**config.mk**
```make
export PLATFORM = asap7
export DESIGN_NAME = servo_pose_controller
export DESIGN_NICKNAME = d
export VERILOG_FILES = /design/src/rtl/servo_pose_controller.sv
export SDC_FILE = /design/constraint.sdc
export NUM_CORES = 2
export LEC_CHECK = 0
export ABC_AREA = 1
export BUFFER_PORTS_ARGS = -buffer_cell BUFx4_ASAP7_75t_R
export CAP_MARGIN = 5
export CELL_PAD_IN_SITES_DETAIL_PLACEMENT = 0
export CELL_PAD_IN_SITES_GLOBAL_PLACEMENT = 2
export CORE_MARGIN = 1
export CORE_UTILIZATION = 46
export CORNER = WC
export DETAILED_ROUTE_END_ITERATION = 10
export PLACE_DENSITY = 0.95
export SLEW_MARGIN = 20
export SYNTH_ARGS = -nofsm -noshare
export SYNTH_HDL_FRONTEND = slang
export SYNTH_SLANG_ARGS = --single-unit
```
**constraint.sdc**
```tcl
# times in ps, capacitances in fF
create_clock -name i_clk -period 2100 [get_ports i_clk]
set_input_delay 105 -clock i_clk [delete_from_list [all_inputs] [get_ports i_clk]]
set_output_delay 105 -clock i_clk [all_outputs]
set_load 0.5 [all_outputs]
```
**src/rtl/servo_pose_controller.sv**
```systemverilog
// N-channel servo position controller: manual inc/dec stepping with saturation,
// pose recording into a small register memory, and slewed replay with per-pose dwell.
module servo_pose_controller #(
  parameter int unsigned CHANNELS   = 4,
  parameter int unsigned WIDTH      = 13,
  parameter int unsigned DEFAULT    = 150,
  parameter int unsigned STEP       = 1,
  parameter int unsigned UPPER      = 250,
  parameter int unsigned LOWER      = 50,
  parameter int unsigned TICK_DIV   = 2,
  parameter int unsigned DEPTH      = 16,
  parameter int unsigned HOLD_TICKS = 4
) (
  input  logic                        i_clk,
  input  logic                        i_rst,
  input  logic [CHANNELS-1:0]         i_inc,
  input  logic [CHANNELS-1:0]         i_dec,
  input  logic                        i_record,
  input  logic                        i_replay,
  output logic [CHANNELS*WIDTH-1:0]   o_servo,
  output logic                        o_replaying,
  output logic [$clog2(DEPTH):0]      o_tot_state,
  output logic [$clog2(DEPTH):0]      o_current_state,
  output logic                        o_full
);

  localparam int unsigned CNT_W  = $clog2(DEPTH) + 1;
  localparam int unsigned ADDR_W = (DEPTH > 1) ? $clog2(DEPTH) : 1;
  localparam int unsigned DIV_W  = (TICK_DIV > 1) ? $clog2(TICK_DIV) : 1;
  localparam int unsigned HOLD_W = (HOLD_TICKS > 1) ? $clog2(HOLD_TICKS) : 1;
  localparam int unsigned EXT_W  = WIDTH + 1;
  localparam int unsigned POSE_W = CHANNELS * WIDTH;

  typedef enum logic [1:0] {S_IDLE, S_REPLAY, S_HOLD} state_t;

  state_t              state_q, state_d;
  logic [DIV_W-1:0]    div_q;
  logic                rec_pend_q, rep_pend_q;
  logic [WIDTH-1:0]    pos_q [CHANNELS];
  logic [WIDTH-1:0]    pos_d [CHANNELS];
  logic [WIDTH-1:0]    target_c [CHANNELS];
  logic [CNT_W-1:0]    tot_q, tot_d;
  logic [CNT_W-1:0]    cur_q, cur_d;
  logic [HOLD_W-1:0]   hold_q, hold_d;
  logic                replaying_q, full_q;
  logic [POSE_W-1:0]   mem [DEPTH];
  logic [POSE_W-1:0]   pos_flat_c;
  logic                tick_c, rec_c, rep_c;
  logic                mem_we, rec_ok, all_hit;
  logic [EXT_W-1:0]    p_ext, t_ext;

  // A pulse landing on a tick cycle is serviced on that same tick.
  assign tick_c = (div_q == DIV_W'(TICK_DIV - 1));
  assign rec_c  = rec_pend_q | i_record;
  assign rep_c  = rep_pend_q | i_replay;

  always_comb begin : flatten_c
    pos_flat_c = '0;
    for (int c = 0; c < CHANNELS; c++) begin
      pos_flat_c[c*WIDTH +: WIDTH] = pos_q[c];
      target_c[c] = mem[cur_q[ADDR_W-1:0]][c*WIDTH +: WIDTH];
    end
  end

  always_comb begin : next_c
    state_d = state_q;
    tot_d   = tot_q;
    cur_d   = cur_q;
    hold_d  = hold_q;
    mem_we  = 1'b0;
    rec_ok  = 1'b0;
    all_hit = 1'b1;
    p_ext   = '0;
    t_ext   = '0;
    for (int c = 0; c < CHANNELS; c++) pos_d[c] = pos_q[c];

    if (tick_c) begin
      unique case (state_q)
        S_IDLE: begin
          // Record captures the pose before this tick's manual step.
          rec_ok = rec_c && !full_q;
          if (rec_ok) begin
            mem_we = 1'b1;
            tot_d  = tot_q + CNT_W'(1);
          end
          if (rep_c && (rec_ok || (tot_q != '0))) begin
            cur_d   = '0;
            state_d = S_REPLAY;
          end else begin
            for (int c = 0; c < CHANNELS; c++) begin
              p_ext = {1'b0, pos_q[c]};
              if (i_inc[c] && !i_dec[c]) begin
                p_ext    = p_ext + EXT_W'(STEP);
                pos_d[c] = (p_ext > EXT_W'(UPPER)) ? WIDTH'(UPPER) : p_ext[WIDTH-1:0];
              end else if (i_dec[c] && !i_inc[c]) begin
                pos_d[c] = (p_ext < EXT_W'(LOWER) + EXT_W'(STEP)) ?
                           WIDTH'(LOWER) : WIDTH'(p_ext - EXT_W'(STEP));
              end
            end
          end
        end

        S_REPLAY: begin
          if (rep_c) begin
            cur_d   = '0;
            state_d = S_IDLE;
          end else begin
            for (int c = 0; c < CHANNELS; c++) begin
              p_ext = {1'b0, pos_q[c]};
              t_ext = {1'b0, target_c[c]};
              if (p_ext < t_ext) begin
                pos_d[c] = (t_ext - p_ext <= EXT_W'(STEP)) ?
                           target_c[c] : WIDTH'(p_ext + EXT_W'(STEP));
              end else if (p_ext > t_ext) begin
                pos_d[c] = (p_ext - t_ext <= EXT_W'(STEP)) ?
                           target_c[c] : WIDTH'(p_ext - EXT_W'(STEP));
              end
              if (pos_d[c] != target_c[c]) all_hit = 1'b0;
            end
            if (all_hit) begin
              hold_d  = '0;
              state_d = S_HOLD;
            end
          end
        end

        S_HOLD: begin
          if (rep_c) begin
            cur_d   = '0;
            state_d = S_IDLE;
          end else if (hold_q == HOLD_W'(HOLD_TICKS - 1)) begin
            if (cur_q + CNT_W'(1) < tot_q) begin
              cur_d   = cur_q + CNT_W'(1);
              state_d = S_REPLAY;
            end else begin
              cur_d   = '0;
              state_d = S_IDLE;
            end
          end else begin
            hold_d = hold_q + HOLD_W'(1);
          end
        end

        default: state_d = S_IDLE;
      endcase
    end
  end

  always_ff @(posedge i_clk or posedge i_rst) begin : state_ff
    if (i_rst) begin
      state_q     <= S_IDLE;
      div_q       <= '0;
      rec_pend_q  <= 1'b0;
      rep_pend_q  <= 1'b0;
      tot_q       <= '0;
      cur_q       <= '0;
      hold_q      <= '0;
      replaying_q <= 1'b0;
      full_q      <= 1'b0;
      for (int c = 0; c < CHANNELS; c++) pos_q[c] <= WIDTH'(DEFAULT);
    end else begin
      div_q       <= tick_c ? '0 : div_q + DIV_W'(1);
      rec_pend_q  <= tick_c ? 1'b0 : rec_c;
      rep_pend_q  <= tick_c ? 1'b0 : rep_c;
      state_q     <= state_d;
      tot_q       <= tot_d;
      cur_q       <= cur_d;
      hold_q      <= hold_d;
      replaying_q <= (state_d != S_IDLE);
      full_q      <= (tot_d == CNT_W'(DEPTH));
      for (int c = 0; c < CHANNELS; c++) pos_q[c] <= pos_d[c];
    end
  end

  // Pose memory carries no reset; only slots below tot are ever read.
  always_ff @(posedge i_clk) begin : mem_ff
    if (mem_we) mem[tot_q[ADDR_W-1:0]] <= pos_flat_c;
  end

  assign o_servo         = pos_flat_c;
  assign o_replaying     = replaying_q;
  assign o_tot_state     = tot_q;
  assign o_current_state = cur_q;
  assign o_full          = full_q;

endmodule

```
### Yosys cells after proc, flatten, opt, wreduce, memory -nomap -nowiden

Memory sizes are Yosys's and may differ from the RTL's.
Cells that the tools add are included.

| storage, ports and cells | value |
|---|---|
| register bits | 71 |
| bits in latches | 0 |
| bits in writable memories | 832 |
| memory bits (read-only) | 0 |
| input port bits | 12 |
| output and inout port bits | 64 |
| logic and storage cells | 197 |
| memories kept | 1 |

| operators by class | value |
|---|---|
| add/sub/neg operators | 20 |
| multiply operators | 0 |
| divide/modulo/power cells | 0 |
| order comparisons | 25 |
| eq/ne operators | 20 |
| shifts and indexed selects | 0 |
| mux-type cells | 84 |
| bitwise operators | 2 |
| reduce and logical (&&, ||, !) cells | 32 |

Memory list:

| name | words | width | rd ports | clocked after memory_dff | write ports | RTL line | source |
|---|---|---|---|---|---|---|---|
| mem | 16 | 52 | 1 | 0 | 1 | 46 | `logic [POSE_W-1:0] mem [DEPTH];` |

Operators with widths:

| operator | number |
|---|---|
| 13-bit two-way mux | 44 |
| 14-bit by 1-bit less-or-equal comparator with 1-bit output, second input constant | 8 |
| 13-bit by 13-bit subtractor with 14-bit output | 8 |
| 52-bit two-way mux | 2 |
| 52-bit case mux with 2 select lines | 1 |
| 13-bit by 1-bit adder with 14-bit output, second input constant | 4 |
| 14-bit by 8-bit > comparator with 1-bit output, second input constant | 4 |
| 13-bit > comparator | 4 |
| 13-bit < comparator | 4 |
| 13-bit by 6-bit < comparator with 1-bit output, second input constant | 4 |
| 13-bit != test | 4 |
| 13-bit by 1-bit subtractor with 13-bit output, second input constant | 4 |
| 5-bit two-way mux | 8 |
| 5-bit AND reduction | 5 |
| 2-bit two-way mux | 10 |
| 1-bit two-way mux | 16 |
| 3-bit != test, second input constant | 5 |
| 5-bit case mux with 3 select lines | 1 |
| 2-bit != test, second input constant | 7 |
| 5-bit by 1-bit adder with 5-bit output, second input constant | 2 |
| 1-bit logical AND | 10 |
| 1-bit logical NOT | 9 |
| 2-bit case mux with 3 select lines | 1 |
| 6-bit AND reduction | 1 |
| other kinds (13) | 17 |

### Longest topological paths before layout

An unclocked memory read counts as a cell.

| logic depth | value |
|---|---|
| word-level depth | 22 |
| depth in mapped cells | 36 |
| gate-level depth less buffers | 32 |

### Worst setup path before layout

OpenSTA, ideal clock, no wires.

| timing | value |
|---|---|
| path kind | register to register |
| from | register cur_q[0], in the netlist o_current_state[0] |
| to | register hold_q[0] |
| arrival | 1120.7 ps |
| required time | 2063.8 ps |
| path slack | 943.1 ps |
| stages on the path, launching flop included | 33 |
| path buffers | 5 |
| period minus slack after synthesis | 1156.9 ps |
| path through | DFFASRHQNx1 > BUFx12f > BUFx6f > BUFx3 > BUFx3 > BUFx2 > NOR2x1 > OAI21x1 > AOI21x1 > OAI21x1 > INVx1 > NOR2x1 > FAx1 > INVx1 > AND3x1 > OAI21x1 > AOI21x1 > NAND3x1 > NAND2x2 > INVx2 > NOR2x1 > INVx1 > NAND3x1 > OAI21x1 > NAND3x1 > NOR2x1 > NAND2x1 > NOR2x1 > NAND2x1 > NOR2x1 > AOI21x1 > OAI21x1 > NAND2x2 |

| on the way | value |
|---|---|
| word-level cells in the longest chain between the ends | 19 |
| elaborated cells on any way between the ends | 66 |

RTL lines:

| what | RTL line | source |
|---|---|---|
| start, declared | 43 | `logic [CNT_W-1:0] cur_q, cur_d;` |
| start signal, assigned | 167 | `cur_q <= cur_d;` |
| memory read 16 x 52 bit (*) | n/a |  |
| 13-bit by 13-bit subtractor with 14-bit output | 115 | `pos_d[c] = (p_ext - t_ext <= EXT_W'(STEP)) ?` |
| 14-bit by 1-bit less-or-equal comparator with 1-bit output | 115 |  |
| 13-bit two-way mux | 115 |  |
| 13-bit two-way mux | 114 | `end else if (p_ext > t_ext) begin` |
| 13-bit two-way mux | 111 | `if (p_ext < t_ext) begin` |
| 13-bit two-way mux | 104 | `if (rep_c) begin` |
| 13-bit two-way mux | 78 | `unique case (state_q)` |
| 13-bit two-way mux | 77 | `if (tick_c) begin` |
| 13-bit != test | 118 | `if (pos_d[c] != target_c[c]) all_hit = 1'b0;` |
| 1-bit two-way mux (3 in series) | 118 |  |
| 1-bit two-way mux (*) | 118 |  |
| 1-bit two-way mux (*) | 104 |  |
| 1-bit two-way mux (*) | 78 |  |
| 1-bit two-way mux (*) | 77 |  |
| 2-bit != test (no source line) (*) | n/a |  |
| 6-bit AND reduction (no source line) (*) | n/a |  |
| end signal, assigned | 168 | `hold_q <= hold_d;` |
| end, declared | 44 | `logic [HOLD_W-1:0] hold_q, hold_d;` |

Every way passes the cells marked *; elsewhere a longest branch is shown, timed or not. The select of a mux whose other input is x is not followed.
A chain may end at the register's enable or synchronous reset.

### Final worst setup path

Same ends and word-level chain as after synthesis.

==> results.json <==
{
  "cts_buffers": 53,
  "yosysUniqueCellTypes": 49,
  "yosys.area.top_type": "DFFHQNx1",
  "start_util_pct": 46.2,
  "fin_worst_skew_ps": 17.7,
  "status": "finished clean",
  "syn_inst": 7070,
  "critical_path_class": "reg2reg",
  "dpl_cell_area_um2": 843,
  "power_density_mw_per_mm2": 3300,
  "drt-vias-per-instance": 8.21,
  "final_antenna_net_count": 0,
  "vias": 60200,
  "die_h_um": 45.1,
  "synth_area_leaders": "DFFHQNx1, NOR2x1, AO21x1",
  "clockPowerShare_pct": 13.3,
  "top_usage_layer": "M2",
  "ys_ff_latch": 903,
  "fillers": 9275,
  "clock.fmax_mhz": 610,
  "hold_path.class": "in2async",
  "hold_buffers": 0,
  "grt_pass1_vias": 52900,
  "critPathMaxFanout": 46,
  "async_flop_share_pct": 7.86,
  "m3_usage_pct": 24.9,
  "yosys.area.top_type_share_pct": 28.5,
  "gp_congestion": 0.613,
  "p_int_mw": 1.70,
  "h-tree-depth": 2,
  "start_kind": "flop",
  "grt_overflow": 0,
  "io_pins": 76,
  "grt_pass1_wl_um": 31100,
  "antennaDiodeCount": 0,
  "finalHoldViolCount": 0,
  "drt_iter0_markers": 1113,
  "p_sw_share_pct": 40.9,
  "yosys_warnings": 1,
  "clockBufferDepth": 3,
  "syn2layout_area_growth_pct": 2.83,
  "maxCapViolations": 0,
  "drv_slew": 0,
  "tns_ps": 0,
  "grt_usage_pct": 12.1,
  "wl_per_cell_um": 2.88,
  "postSynthAreaPerCell_um2": 0.121,
  "firstDrtPassIters": 7,
  "max_stage_delay_ps": 170,
  "drt-total-wl_um": 21100,
  "cp.required_ps": 2193,
  "comb_power_share_pct": 54.0,
  "endpoint_kind": "flop",
  "layout_commonest_cell": "NOR2x1",
  "dp_hpwl_um": 13800,
  "portBuffers": 75,
  "die-area_mm2": 0.00203,
  "root_buffer": "BUFx16f",
  "use_m4_pct": 2.06,
  "cts_tree": "built",
  "whs_ps": 23.2,
  "rsz0062_at_grt": "no",
  "synthesis.area_um2": 853,
  "num_rows": 159,
  "yosysSeqAreaShare_pct": 31.6,
  "grtUsagem2_pct": 30.1,
  "p_leak_nw": 9810,
  "post-route-period-util_pct": 78.0,
  "drive_gt1_share_pct": 12.7,
  "insertion_delay_ps": 134,
  "worstPathArrival_ps": 1731,
  "cts_resized": 0,
  "clkTransAtPathRegs_ps": 22,
  "grt_max_degree": 73,
  "pwr-share-seq_pct": 32.7,
  "synth_ff_type": "DFFHQNx1",
  "worst_path_max_delay_cell": "DFFASRHQNx1",
  "setup_viol": 0,
  "core_mm2": 0.00185,
  "mostFrequentLayoutCells": "NOR2x1, AO21x1, DFFHQNx1, OAI21x1, INVx1",
  "drcViolationCount": 0,
  "period_minus_slack_ps": 1638,
  "peakVddDrop_v": 0.00144,
  "clock-sinks": 903,
  "die_x_um": 45.1,
  "tightest_slew_ps": 264,
  "slew_headroom_pct": 17.4,
  "final_nets": 6912,
  "power.switching_mw": 1.18,
  "stdcell_area_um2": 877,
  "cts_setup_buffers": 0
}
==> Yosys cell counts, types with 14 or more instances <==
cell type    instances
NOR2x1            1503
AO21x1            1106
DFFHQNx1           832
OAI21x1            577
INVx1              575
NAND2x1            426
AOI21x1            403
BUFx2              366
AND2x2             159
XOR2x2             141
OA21x2             121
NAND3x1            111
AND3x1              91
BUFx3               81
DFFASRHQNx1         71
OR3x1               57
OA211x2             51
NOR3x1              45
OAI22x1             38
AOI22x1             36
AOI211x1            35
BUFx4f              34
BUFx6f              32
NAND2x2             17
AO22x1              14
AOI221x1            14
BUFx12f             14
==> routing by layer <==
layer | share of wire, % | wire [µm] | vias up
M1 | - | - | 22700
M2 | 40 | 8430 | 33900
M3 | 49 | 10300 | 3342
M4 | 9.9 | 2090 | 215
M5 | 1.5 | 313 | 0
M6 | 0 | 0 | 0
M7 | 0 | 0 | -
==> final timing paths <==
| check | startpoint | cells past startpoint | endpoint | slack [ps] |
|---|---|---|---|---|
| worst max-delay path | o_current_state[0] | 30 | hold_q[0] | 462 |
| worst min-delay path | i_rst | 2 | rec_pend_q | 23 |
| worst max register to register | o_current_state[0] | 30 | hold_q[0] | 462 |
| worst min register to register | o_servo[31] | 1 | o_servo[31] | 99 |
| max in group asynchronous | i_rst | 3 | o_servo[2] | 1840 |
| min in group i_clk | i_record | 2 | rec_pend_q | 25 |
==> kinds of logic after synthesis <==
group                      share of synthesized area, %
AOI/OAI and AO/OA                                  30.0
xor gates and xnor gates                           2.71
adders and majority gates                         0.330
buffers and inverters                              8.57
DFF                                                31.6
other                                           0.00513
and+or+nand+nor                                    26.8
==> critical path, delay by kind of cell, from the launching register on <==
kind                   cells  cell delay, ps
AO/OA/AOI/OAI             10             339
buffers and inverters      6             406
flip-flops                 1             170
AND/OR/NAND/NOR           14             611
==> layout make-up <==
class / instances / area (µm²) / area share [%]
multi-input cells: 5043 / 510 / 58.2
clock inverters: 15 / 2.49 / 0.284
flip-flops and latches: 903 / 270 / 30.7
inverters: 588 / 27.0 / 3.08
well taps: 398 / 11.6 / 1.32
repair buffers: 232 / 25.2 / 2.87
tie cells: 71 / 3.11 / 0.354
clock buffers: 81 / 27.8 / 3.17
==> through the flow <==
step           util [%]  setup WS [ps]  total power [mW]  instances
2_1_floorplan         -            943              2.33       7140
3_3_place_gp       45.6            472              2.50       7214
4_1_cts            47.3            461              2.89       7318
6_report           47.5            462              2.90       7331
3_5_place_dp       45.7            462              2.51       7222
5_1_grt            47.5            398              3.00       7331
==> power by group through the flow <==
stage | Combinational, mW | Sequential (mW) | Clock, mW
final | 1.56 | 0.949 | 0.384
after global routing | 1.64 | 0.961 | 0.399
after CTS | 1.56 | 0.948 | 0.386
after detailed placement | 1.55 | 0.961 | 0
after global placement | 1.54 | 0.960 | 0
after floorplan | 1.40 | 0.923 | 0
==> registers in the layout (all words and copies together) (netlist names) <==
name	count
o_full	1
state_q	2
o_current_state	5
rec_pend_q	1
o_servo	52
o_tot_state	5
rep_pend_q	1
mem	832
o_replaying	1
hold_q	2
div_q	1
(Power assumes the default switching activity.)
